### src/rtl/bus_sequencer_if.sv
// Bus-side signal bundle between the sequencer and the bus multiplexer.
interface bus_sequencer_if #(
  parameter int WIDTH = 16
);
  logic             run;
  logic [WIDTH-1:0] din;
  logic [WIDTH-1:0] bus;
  logic [3:0]       sel;
  logic [WIDTH-1:0] imm;
  logic [WIDTH-1:0] r0;
  logic [WIDTH-1:0] r1;
  logic [WIDTH-1:0] r2;
  logic [WIDTH-1:0] r3;
  logic [WIDTH-1:0] r4;
  logic [WIDTH-1:0] r5;
  logic [WIDTH-1:0] r6;
  logic [WIDTH-1:0] r7;
  logic [WIDTH-1:0] r;
  logic             done;

  // Sequencer side: takes run/din/bus, drives select, register exports, done.
  modport master (
    input  run, din, bus,
    output sel, imm, r0, r1, r2, r3, r4, r5, r6, r7, r, done
  );

  // Environment side: multiplexer plus instruction source.
  modport slave (
    output run, din, bus,
    input  sel, imm, r0, r1, r2, r3, r4, r5, r6, r7, r, done
  );
endinterface

### src/rtl/bus_sequencer.sv
// Multi-cycle instruction sequencer: decodes mv/mvi/add/sub/nop, steers the
// bus multiplexer through sel and captures the bus into R0..R7, A and G.
module bus_sequencer #(
  parameter int WIDTH = 16
) (
  input  logic            clk,
  input  logic            rst,
  bus_sequencer_if.master bif
);

  localparam logic [1:0] T0 = 2'd0;
  localparam logic [1:0] T1 = 2'd1;
  localparam logic [1:0] T2 = 2'd2;
  localparam logic [1:0] T3 = 2'd3;

  localparam logic [2:0] OP_MV  = 3'b000;
  localparam logic [2:0] OP_MVI = 3'b001;
  localparam logic [2:0] OP_ADD = 3'b010;
  localparam logic [2:0] OP_SUB = 3'b011;

  localparam logic [3:0] SEL_IMM  = 4'b1000;
  localparam logic [3:0] SEL_G    = 4'b1001;
  localparam logic [3:0] SEL_IDLE = 4'b1111;

  logic [1:0]       r_state;
  // Only opcode/rX/rY are kept; the low instruction bits are never decoded.
  logic [8:0]       r_ir;
  logic [WIDTH-1:0] r_a;
  logic [WIDTH-1:0] r_g;
  logic [WIDTH-1:0] r_imm;
  logic [WIDTH-1:0] r_regs [8];

  logic [2:0] w_op;
  logic [2:0] w_rx;
  logic [2:0] w_ry;
  logic [1:0] w_next;
  logic [3:0] w_sel;
  logic       w_done;
  logic       w_ir_ld;
  logic       w_imm_ld;
  logic       w_a_ld;
  logic       w_g_ld;
  logic       w_wr;

  assign w_op = r_ir[8:6];
  assign w_rx = r_ir[5:3];
  assign w_ry = r_ir[2:0];

  // Per-state decode: bus source, load strobes, done and next state.
  always_comb begin
    w_next   = r_state;
    w_sel    = SEL_IDLE;
    w_done   = 1'b0;
    w_ir_ld  = 1'b0;
    w_imm_ld = 1'b0;
    w_a_ld   = 1'b0;
    w_g_ld   = 1'b0;
    w_wr     = 1'b0;
    case (r_state)
      T0: begin
        if (bif.run) begin
          w_ir_ld = 1'b1;
          w_next  = T1;
        end
      end
      T1: begin
        case (w_op)
          OP_MV: begin
            w_sel  = {1'b0, w_ry};
            w_wr   = 1'b1;
            w_done = 1'b1;
            w_next = T0;
          end
          OP_MVI: begin
            w_imm_ld = 1'b1;
            w_next   = T2;
          end
          OP_ADD, OP_SUB: begin
            w_sel  = {1'b0, w_rx};
            w_a_ld = 1'b1;
            w_next = T2;
          end
          default: begin
            w_done = 1'b1;
            w_next = T0;
          end
        endcase
      end
      T2: begin
        case (w_op)
          OP_MVI: begin
            w_sel  = SEL_IMM;
            w_wr   = 1'b1;
            w_done = 1'b1;
            w_next = T0;
          end
          OP_ADD, OP_SUB: begin
            w_sel  = {1'b0, w_ry};
            w_g_ld = 1'b1;
            w_next = T3;
          end
          default: w_next = T0;
        endcase
      end
      default: begin
        if (w_op == OP_ADD || w_op == OP_SUB) begin
          w_sel  = SEL_G;
          w_wr   = 1'b1;
          w_done = 1'b1;
        end
        w_next = T0;
      end
    endcase
  end

  // State and datapath registers; every register write takes the bus value.
  always_ff @(posedge clk) begin
    if (rst) begin
      r_state <= T0;
      r_ir    <= '0;
      r_a     <= '0;
      r_g     <= '0;
      r_imm   <= '0;
      for (int unsigned i = 0; i < 8; i++) r_regs[i] <= '0;
    end else begin
      r_state <= w_next;
      if (w_ir_ld)  r_ir  <= bif.din[WIDTH-1:WIDTH-9];
      if (w_imm_ld) r_imm <= bif.din;
      if (w_a_ld)   r_a   <= bif.bus;
      if (w_g_ld)   r_g   <= (w_op == OP_SUB) ? (r_a - bif.bus) : (r_a + bif.bus);
      if (w_wr)     r_regs[w_rx] <= bif.bus;
    end
  end

  assign bif.sel  = w_sel;
  assign bif.done = w_done;
  assign bif.imm  = r_imm;
  assign bif.r    = r_g;
  assign bif.r0   = r_regs[0];
  assign bif.r1   = r_regs[1];
  assign bif.r2   = r_regs[2];
  assign bif.r3   = r_regs[3];
  assign bif.r4   = r_regs[4];
  assign bif.r5   = r_regs[5];
  assign bif.r6   = r_regs[6];
  assign bif.r7   = r_regs[7];

endmodule

### src/flat_wrapper.sv
// flat-port wrapper written by rule: the top's interface ports become plain ports
module bus_sequencer_flat 
#(
  parameter int WIDTH = 16
)
  (clk, rst, bif_run, bif_din, bif_bus, bif_sel, bif_imm, bif_r0, bif_r1, bif_r2, bif_r3, bif_r4, bif_r5, bif_r6, bif_r7, bif_r, bif_done);
  bus_sequencer_if #(.WIDTH(WIDTH)) bif_i ();
  input  logic clk;
  input  logic rst;
  input wire logic [$bits(bif_i.run)-1:0] bif_run;
  input wire logic [$bits(bif_i.din)-1:0] bif_din;
  input wire logic [$bits(bif_i.bus)-1:0] bif_bus;
  output wire logic [$bits(bif_i.sel)-1:0] bif_sel;
  output wire logic [$bits(bif_i.imm)-1:0] bif_imm;
  output wire logic [$bits(bif_i.r0)-1:0] bif_r0;
  output wire logic [$bits(bif_i.r1)-1:0] bif_r1;
  output wire logic [$bits(bif_i.r2)-1:0] bif_r2;
  output wire logic [$bits(bif_i.r3)-1:0] bif_r3;
  output wire logic [$bits(bif_i.r4)-1:0] bif_r4;
  output wire logic [$bits(bif_i.r5)-1:0] bif_r5;
  output wire logic [$bits(bif_i.r6)-1:0] bif_r6;
  output wire logic [$bits(bif_i.r7)-1:0] bif_r7;
  output wire logic [$bits(bif_i.r)-1:0] bif_r;
  output wire logic [$bits(bif_i.done)-1:0] bif_done;
  assign bif_i.run = bif_run;
  assign bif_i.din = bif_din;
  assign bif_i.bus = bif_bus;
  assign bif_sel = bif_i.sel;
  assign bif_imm = bif_i.imm;
  assign bif_r0 = bif_i.r0;
  assign bif_r1 = bif_i.r1;
  assign bif_r2 = bif_i.r2;
  assign bif_r3 = bif_i.r3;
  assign bif_r4 = bif_i.r4;
  assign bif_r5 = bif_i.r5;
  assign bif_r6 = bif_i.r6;
  assign bif_r7 = bif_i.r7;
  assign bif_r = bif_i.r;
  assign bif_done = bif_i.done;
  bus_sequencer #(.WIDTH(WIDTH)) u_core (.clk(clk), .rst(rst), .bif(bif_i));
endmodule
### config.mk
export PLATFORM = ihp-sg13g2
export DESIGN_NAME = bus_sequencer_flat
export DESIGN_NICKNAME = d
export VERILOG_FILES = /design/src/rtl/bus_sequencer_if.sv /design/src/rtl/bus_sequencer.sv /design/src/flat_wrapper.sv
export SDC_FILE = /design/constraint.sdc
export NUM_CORES = 1
export LEC_CHECK = 0
export BUFFER_PORTS_ARGS = -buffer_cell sg13g2_buf_2
export CAP_MARGIN = 20
export CORE_ASPECT_RATIO = 0.5
export CORE_UTILIZATION = 55
export DETAILED_ROUTE_END_ITERATION = 8
export PLACE_DENSITY = 0.81
export SYNTH_ARGS = -nofsm -noshare
export SYNTH_HDL_FRONTEND = slang
export SYNTH_SLANG_ARGS = --single-unit
export TNS_END_PERCENT = 30
### constraint.sdc
create_clock -name clk -period 3.9 [get_ports clk]
set_input_delay 0.39 -clock clk [delete_from_list [all_inputs] [get_ports clk]]
set_output_delay 0.39 -clock clk [all_outputs]
set_load 0.01 [all_outputs]
==> results of run 1 <==
-- cells in the mapped netlist, types with 6 or more instances --
cell type,instances
mux2_1,48
buf_1,87
buf_2,9
nand2b_1,12
o21ai_1,111
nor3_1,24
dfrbpq_1,187
or2_1,6
xnor2_1,31
nor2b_1,61
nand4_1,10
a21oi_1,68
inv_1,23
a22oi_1,13
nand2_1,249
a221oi_1,6
nor2_1,30
nand3_1,27
xor2_1,11
and3_1,7
and2_1,11
-- critical path: stages (launching register included) --
cell and delay, ps:
dfrbpq_1 230, nor2b_1 330, and2_1 290, o21ai_1 110
a221oi_1 200, a22oi_1 240, a221oi_1 270, a21oi_2 130
o21ai_1 120, a21oi_1 140, o21ai_1 160, nand2b_1 110
nand4_1 100
-- metrics by stage --
step / setup slack, ps / power [mW]
floorplan: 1690 / 2.80
global placement: 1270 / 2.87
finish: 1340 / 4.69
CTS: 1380 / 4.69
detailed placement: 1170 / 2.87
global route: 1130 / 4.81
-- per-layer routing --
metal	wire length, µm	vias up
Metal2	22200	3945
Metal3	15900	325
Metal1	-	4336
Metal4	1960	0
Metal5	0	-
-- final timing paths --
kind,to,slack (ps),start
max,u_core.bif.r[15],1340,u_core.r_ir[7]
min reg2reg,u_core.r_regs[2][15],300,u_core.r_regs[2][15]
min,u_core.bif.imm[1],190,bif_din[1]
max reg2reg,u_core.bif.r[15],1340,u_core.r_ir[7]
-- layout make-up --
type / instances / area, µm²
clock buffers: 49 / 1500
clock inverters: 5 / 27.2
fillers: 1389 / 8430
inverters: 23 / 125
multi-input cells: 745 / 7120
flip-flops and latches: 187 / 9160
tie cells: 187 / 1360
repair buffers: 299 / 2530
-- power breakdown --
part           internal [mW]  switching [mW]
registers               2.63          0.0122
clock network           1.22           0.611
logic                 0.0677           0.149
total                   3.92           0.772
-- sequential cells by signal, summed over array words and instances (netlist names) --
register        count
u_core.r_state      2
u_core.bif.imm     16
u_core.bif.r       16
u_core.r_ir         9
u_core.r_regs     128
u_core.r_a         16
-- kinds of logic after synthesis --
| family | after synthesis |
|---|---|
| simple gates | 453 |
| xor+xnor | 42 |
| other cells | 1 |
| compound gates | 202 |
| flops | 187 |
| buf+inv | 125 |
| mux | 48 |
==> metrics, run 1 <==
Mapped Cells=1058; WL/cell=26.8 µm; RSZ-0062 raised after global routing=false; Ant. Diodes=0; Final Instance Count excl. Fillers=1495; initial antenna violation count=0; clk_skew=4.61 ps; violated checks=fanout limit; CP required=4140 ps; Placed Instances=1441; nets@finish=1527; slew at the pin closest to its max-slew limit=562 ps; Tcrit/Tclk final=65.7%; simple-gate portion of the synthesized area=21.6%; Compound-Gate Fraction of Synth Area=11.0%; worst path arrival time=2810 ps; CTS Buf Count=49; status=finished, violations left; Starting Density=57.1%; Port Buf Inserts=199; CTS root buf=buf_8; #FFs+latches synth=187; vias per cell=5.76; endpoint class of the critical path=flip-flop; Syn Area/Cell=16.3 µm²; Netlist cell types=35; Sinks on Clock Net=187; TNS Setup=0 ps; Tightest Hold Check Type=in2reg; Synth warnings=1; Final Hold Viols=0; CTS tree=built; dpl hpwl=31.1 mm; GPL Wtd Cong=0.527; leakage=664 nW; final setup vio count=0; Die Y=160 µm; H-tree Lvls=5; die width=286 µm; post_cts resized=0; Setup Buffers After CTS=0; # Taps=0; max-cap viol count=0; GRT Metal4 Usage=0.368%; critical path class=reg2reg; IR drop worst, VDD=3.51 mV; remaining antenna violation count=0; Syn-to-layout area delta=26.4%; cts hold-fix bufs=0; Overflow after GRT=0; largest net degree at the start of global routing=17; largest family of logic cells by synthesized area=simple AND/OR/NAND/NOR gates; routed via count=8606; Metal2 usage=30.9%; first-pass GRT wire length=61.7 mm; most frequent cells in the layout=nand2_1 (249), buf_2 (199), dfrbpq_1 (187), tiehi (187), o21ai_1 (111); layout cell share with drive strength beyond 1=17.0%; top cell type by total area after synthesis=dfrbpq_1; Tot GR Track Use=11.5%; TritonRoute pass-1 iters=4; dominant cells by area after synthesis=dfrbpq_1 (53%), nand2_1 (10%), o21ai_1 (5.8%); Iteration-0 DRC Markers=630; vias in the first global route=8601; later-pin clock latency in the skew report=370 ps; most used routing layer=Metal2; DRC=0; crit start category=flip-flop; IO Count=200; Metal3 Use GR=16.5%; Longest Clk Path Bufs=3; Rows=32; max-fanout violation count=1; Yosys top cell area share=53.1%; Placement Cell Area=20300 µm²; post-synthesis mux area share=5.05%; fmax=390 MHz; final design utilization=72.1%; Clock transition at path regs=30 ps; post-synthesis xor/xnor area fraction=3.53%; sequential share of the synthesized area=53.1%; CP max FO=8; PD cells=215 nW/µm²; Mapped Area=17300 µm²; Die ar.=45800 µm²; commonest non-fill, non-tap cell in the layout=nand2_1; worst hold slack=189 ps; design area=21800 µm²; R2R cell count=12; Slew Viols, Final=0; post-layout min period=2560 ps; Max-slew headroom=77.6%; Core ar.=30200 µm²; Post-synth top flop=dfrbpq_1; Routed WL=40.0 mm; Hold Path Stages=3
Note: power is estimated with default switching activity, not from simulation.
==> run 2: changes to the inputs <==
CORE_UTILIZATION = 51   (was 55)
PLACE_DENSITY = 0.79   (was 0.81)
clock period = 2.3 ns   (was 3.9 ns; I/O delays follow)
==> metrics, run 2 (synthesis gave the netlist of run 1 again) <==
Final Hold Viols=0 (unchanged); crit-path most repeated cell=a221oi_1 (was o21ai_1); DRC=0 (unchanged); Longest Clk Path Bufs=3 (unchanged); Iteration-0 DRC Markers=680 (was 630); fill cell count=1610 (was 1389); Routed WL=41.3 mm (was 40.0 mm); Tightest Hold Check Type=in2reg (unchanged); IO Count=200 (unchanged); GPL Wtd Cong=0.561 (was 0.527); slew at the pin closest to its max-slew limit=378 ps (was 562 ps); Core ar.=33400 µm² (was 30200 µm²); Overflow after GRT=0 (unchanged); Placed Instances=1473 (was 1441); final setup vio count=0 (unchanged); # Taps=0 (unchanged); RSZ-0062 raised after global routing=true (was false); Tot GR Track Use=11.1% (was 11.5%); Clock transition at path regs=30 ps (about the same); vias per cell=5.67 (was 5.76); Placement Cell Area=20500 µm² (was 20300 µm²); clk_skew=5.78 ps (was 4.61 ps); area occupied by multi-input gates=7130 µm² (was 7120 µm²); Buf/Inv on CP=2 (was 0); worst hold start=bif_din[1] (unchanged); fmax=447 MHz (was 390 MHz); commonest non-fill, non-tap cell in the layout=nand2_1 (unchanged); nets@finish=1569 (was 1527); CP required=2540 ps (was 4140 ps); status=finished, violations left (unchanged); Sinks on Clock Net=187 (unchanged); Syn-to-layout area delta=28.4% (was 26.4%); CTS tree=built (unchanged); Port Buf Inserts=199 (unchanged); CP max FO=7 (was 8); H-tree Lvls=5 (unchanged); PD cells=360 nW/µm² (was 215 nW/µm²); endpoint class of the critical path=flip-flop (unchanged); worst hold slack=36.6 ps (was 189 ps); Design Power=7.98 mW (was 4.69 mW); Die ar.=48700 µm² (was 45800 µm²); TritonRoute pass-1 iters=5 (was 4); Max-slew headroom=84.9% (was 77.6%); violated checks=fanout limit (unchanged); Slew Viols, Final=0 (unchanged); delay-heaviest family, CP=compound AO/OA/AOI/OAI gates (unchanged); worst path arrival time=2480 ps (was 2810 ps); later-pin clock latency in the skew report=370 ps (about the same); die width=295 µm (was 286 µm); sequential cell area=9160 µm² (about the same); critical path class=reg2reg (unchanged); CP max stage delay=240 ps (was 330 ps); TNS Setup=0 ps (unchanged); post-layout min period=2240 ps (was 2560 ps); initial antenna violation count=0 (unchanged); dpl hpwl=31.7 mm (was 31.1 mm); IR drop worst, VDD=6.40 mV (was 3.51 mV); max-cap viol count=0 (unchanged); Die Y=165 µm (was 160 µm); design area=22200 µm² (was 21800 µm²); most frequent cells in the layout=nand2_1 (249), buf_2 (207), tiehi (187) (was nand2_1 (249), buf_2 (199), dfrbpq_1 (187), tiehi (187), o21ai_1 (111)); CTS root buf=buf_8 (unchanged); CTS Buf Count=49 (unchanged); WL/cell=26.9 µm (was 26.8 µm); cts hold-fix bufs=0 (unchanged); layout cell share with drive strength beyond 1=17.3% (was 17.0%); Biggest register=u_core.r_regs (unchanged); Final Instance Count excl. Fillers=1537 (was 1495); largest net degree at the start of global routing=17 (unchanged); Ant. Diodes=0 (unchanged); CP cell instances=nand3b_1 > buf_2 > nand2_1 > nand4_1 > a221oi_1 > a22oi_1 > a221oi_1 > a21oi_2 > buf_1 > nor3_1 > nor4_2 > o21ai_1 > xnor2_1 > a21oi_1 (was nor2b_1 > and2_1 > o21ai_1 > a221oi_1 > a22oi_1 > a221oi_1 > a21oi_2 > o21ai_1 > a21oi_1 > o21ai_1 > nand2b_1 > nand4_1); worst r2r src=u_core.r_ir[7] (unchanged); leakage=840 nW (was 664 nW); Starting Density=51.7% (was 57.1%); max-fanout violation count=1 (unchanged); remaining antenna violation count=0 (unchanged); CP max stage cell=a221oi_1 (was nor2b_1); crit start category=flip-flop (unchanged); routed via count=8713 (was 8606); vias in the first global route=8581 (was 8601); Rows=34 (was 32); first-pass GRT wire length=62.5 mm (was 61.7 mm); crit path launch=u_core.r_ir[7] (unchanged); Tcrit/Tclk final=97.3% (was 65.7%); Largest register FFs=128 (unchanged)
-- run 2: final timing paths --
path | end | slack [ps] | cells after the start
worst min-delay path | u_core.bif.imm[1] | 40 | 3
worst max register to register | u_core.bif.r[14] | 60 | 14
worst max-delay path | u_core.bif.r[14] | 60 | 14
worst min register to register | u_core.bif.r[7] | 290 | 2
-- run 2: through the flow --
step	utilization (%)	worst slack [ps]
floorplan	-	245
global placement	61.5	100
detailed placement	61.5	-42.8
CTS	66.2	11.9
global route	66.4	-128
finish	66.4	62.9
-- run 2: power by group --
group          internal, mW  total, mW  switching, mW
clock network          2.07       3.12           1.05
registers              4.45       4.47         0.0201
logic                 0.123      0.385          0.262
-- run 2: tightest hold or removal path: stages --
cell,delay (ps)
buf_2,60
nand2_1,30
a21oi_1,50
-- run 2: repair_timing --
action,in CTS,in global routing
setup buffers,2,8
pin swaps,1,8
setup endpoints to repair,4,7
endpoints found under the hold margin,0,0
gates resized for setup,0,6
-- run 2: final cells by class --
class	instances	share of cell area, %
multi-input combinational	745	32.2
inverter	23	0.565
timing repair buffer	341	12.9
sequential	187	41.4
tie	187	6.13
clock buffer	49	6.79
clock inverter	5	0.123
-- run 2: layer usage --
layer / track usage (%) / vias up / wire (µm)
Metal1: - / 4415 / -
Metal2: 29.8 / 3990 / 23300
Metal4: 0.327 / 0 / 1770
Metal5: 0 / - / 0
Metal3: 16.0 / 308 / 16200
==> run 3: changes to the inputs <==
CORE_UTILIZATION = 50   (was 51)
PLACE_DENSITY = 0.78   (was 0.79)
==> metrics, run 3 (synthesis gave the netlist of run 1 again) <==
status=finished, violations left (unchanged); violated checks=fanout limit (unchanged); WL/cell=26.6 µm (was 26.9 µm); Overflow after GRT=0 (unchanged); layout cell share with drive strength beyond 1=17.4% (was 17.3%); CTS tree=built (unchanged); H-tree Lvls=5 (unchanged); max-cap viol count=0 (unchanged); Starting Density=51.2% (was 51.7%); Ant. Diodes=0 (unchanged); # Taps=0 (unchanged); endpoint class of the critical path=flip-flop (unchanged); setup ws final=157 ps (was 62.9 ps); Hold Path Stages=3 (unchanged); Die Y=166 µm (was 165 µm); Slew Viols, Final=0 (unchanged); fmax=467 MHz (was 447 MHz); final design utilization=65.8% (was 66.4%); first-pass GRT wire length=62.3 mm (was 62.5 mm); Rows=34 (unchanged); largest net degree at the start of global routing=17 (unchanged); Longest Clk Path Bufs=3 (unchanged); Tot GR Track Use=10.7% (was 11.1%); vias in the first global route=8506 (was 8581); worst hold start=bif_din[2] (was bif_din[1]); IR drop worst, VDD=10.4 mV (was 6.40 mV); IO Count=200 (unchanged); clk_skew=7.82 ps (was 5.78 ps); later-pin clock latency in the skew report=380 ps (was 370 ps); final setup vio count=0 (unchanged); remaining antenna violation count=0 (unchanged); Post-Place Worst Slack=40.0 ps (was -42.8 ps); max-fanout violation count=1 (unchanged); Final Hold Viols=0 (unchanged); PD cells=359 nW/µm² (was 360 nW/µm²); die width=298 µm (was 295 µm); CP required=2530 ps (was 2540 ps); CP max FO=8 (was 7); leakage=860 nW (was 840 nW); Port Buf Inserts=199 (unchanged); critical path class=reg2reg (unchanged); Syn-to-layout area delta=28.4% (about the same); TritonRoute pass-1 iters=5 (unchanged); worst hold slack=31.7 ps (was 36.6 ps); post-layout min period=2140 ps (was 2240 ps); Max-slew headroom=81.8% (was 84.9%); GPL Wtd Cong=0.526 (was 0.561); Largest register FFs=128 (unchanged); Design Power=7.97 mW (was 7.98 mW); worst r2r dst=u_core.bif.r[15] (was u_core.bif.r[14]); R2R cell count=15 (was 14); Tcrit/Tclk final=93.2% (was 97.3%); Routed WL=40.9 mm (was 41.3 mm); CTS Buf Count=49 (unchanged); Die ar.=49500 µm² (was 48700 µm²); crit start category=flip-flop (unchanged); Iteration-0 DRC Markers=582 (was 680); Biggest register=u_core.r_regs (unchanged); Clock transition at path regs=30 ps (about the same); cts hold-fix bufs=0 (unchanged); Reg2Reg Setup Slack=160 ps (was 60 ps); commonest non-fill, non-tap cell in the layout=nand2_1 (unchanged); Sinks on Clock Net=187 (unchanged); routed via count=8670 (was 8713); TNS Setup=0 ps (unchanged); worst hold endpoint=u_core.bif.imm[2] (was u_core.bif.imm[1]); nets@finish=1568 (was 1569); dpl hpwl=31.4 mm (was 31.7 mm); Tightest Hold Check Type=in2reg (unchanged); vias per cell=5.64 (was 5.67); Core ar.=33700 µm² (was 33400 µm²); fill cell count=1627 (was 1610); worst path arrival time=2380 ps (was 2480 ps); DRC=0 (unchanged); worst r2r src=u_core.r_ir[8] (was u_core.r_ir[7]); most frequent cells in the layout=nand2_1 (249), buf_2 (209), dfrbpq_1 (187), tiehi (187), buf_1 (129) (was nand2_1 (249), buf_2 (207), tiehi (187)); CTS root buf=buf_8 (unchanged); initial antenna violation count=0 (unchanged); slew at the pin closest to its max-slew limit=457 ps (was 378 ps)
[run 3: cell count changes in the layout (fill, tap and decap cells not counted), sizes merged]
cell / change
buf: -1
[run 3: through the flow]
stage                     area [µm²]  instances
after CTS                      22100       1527
after floorplan                18600       1244
final                          22200       1536
after global placement         20500       1473
after global routing           22200       1536
after detailed placement       20500       1473
[run 3: how the worst max path moves through the flow]
stage	from	end
2_1_floorplan	bif_bus[0]	u_core.bif.r[13]
3_3_place_gp	bif_bus[0]	u_core.bif.r[13]
3_5_place_dp	bif_bus[0]	u_core.bif.r[14]
4_1_cts	u_core.r_ir[8]	u_core.bif.r[15]
5_1_grt	u_core.r_ir[8]	u_core.bif.r[15]
6_report	u_core.r_ir[8]	u_core.bif.r[15]
[run 3: final cells by class]
class                   count  area, µm²  area share [%]
repair buffers            340       2860            12.9
tie cells                 187       1360            6.12
multi-input cells         745       7130            32.2
clock inverters             5       27.2           0.123
clock buffers              49       1500            6.79
inverters                  23        125           0.565
flip-flops and latches    187       9160            41.3
[run 3: power by group]
part           internal (mW)  switching, mW
clock                   2.07           1.04
combinational          0.123          0.259
sequential              4.45         0.0197
total                   6.65           1.32
[run 3: worst max-delay path: stages (launching register included)]
cell and delay, ps:
dfrbpq_1 180, nand3b_1 180, buf_2 150, buf_2 130
o21ai_1 70, xor2_1 150, buf_1 90, nor2_1 30
or3_1 150, a221oi_1 140, a21oi_2 130, o21ai_1 150
a21oi_2 110, o21ai_1 130, a21o_1 140, nand4_1 80
[run 3: routing by layer]
layer	part of all wire, %	vias to the layer above	wire length [µm]	GRT usage (%)
Metal1	-	4410	-	-
Metal4	4.8	5	1950	0.130
Metal5	0.076	-	31	0
Metal3	39	323	15800	15.0
Metal2	57	3932	23100	29.3
[run 3: what timing repair did]
item	CTS	global route
setup endpoints to repair	0	6
setup buffers	0	9
resized for setup	0	6
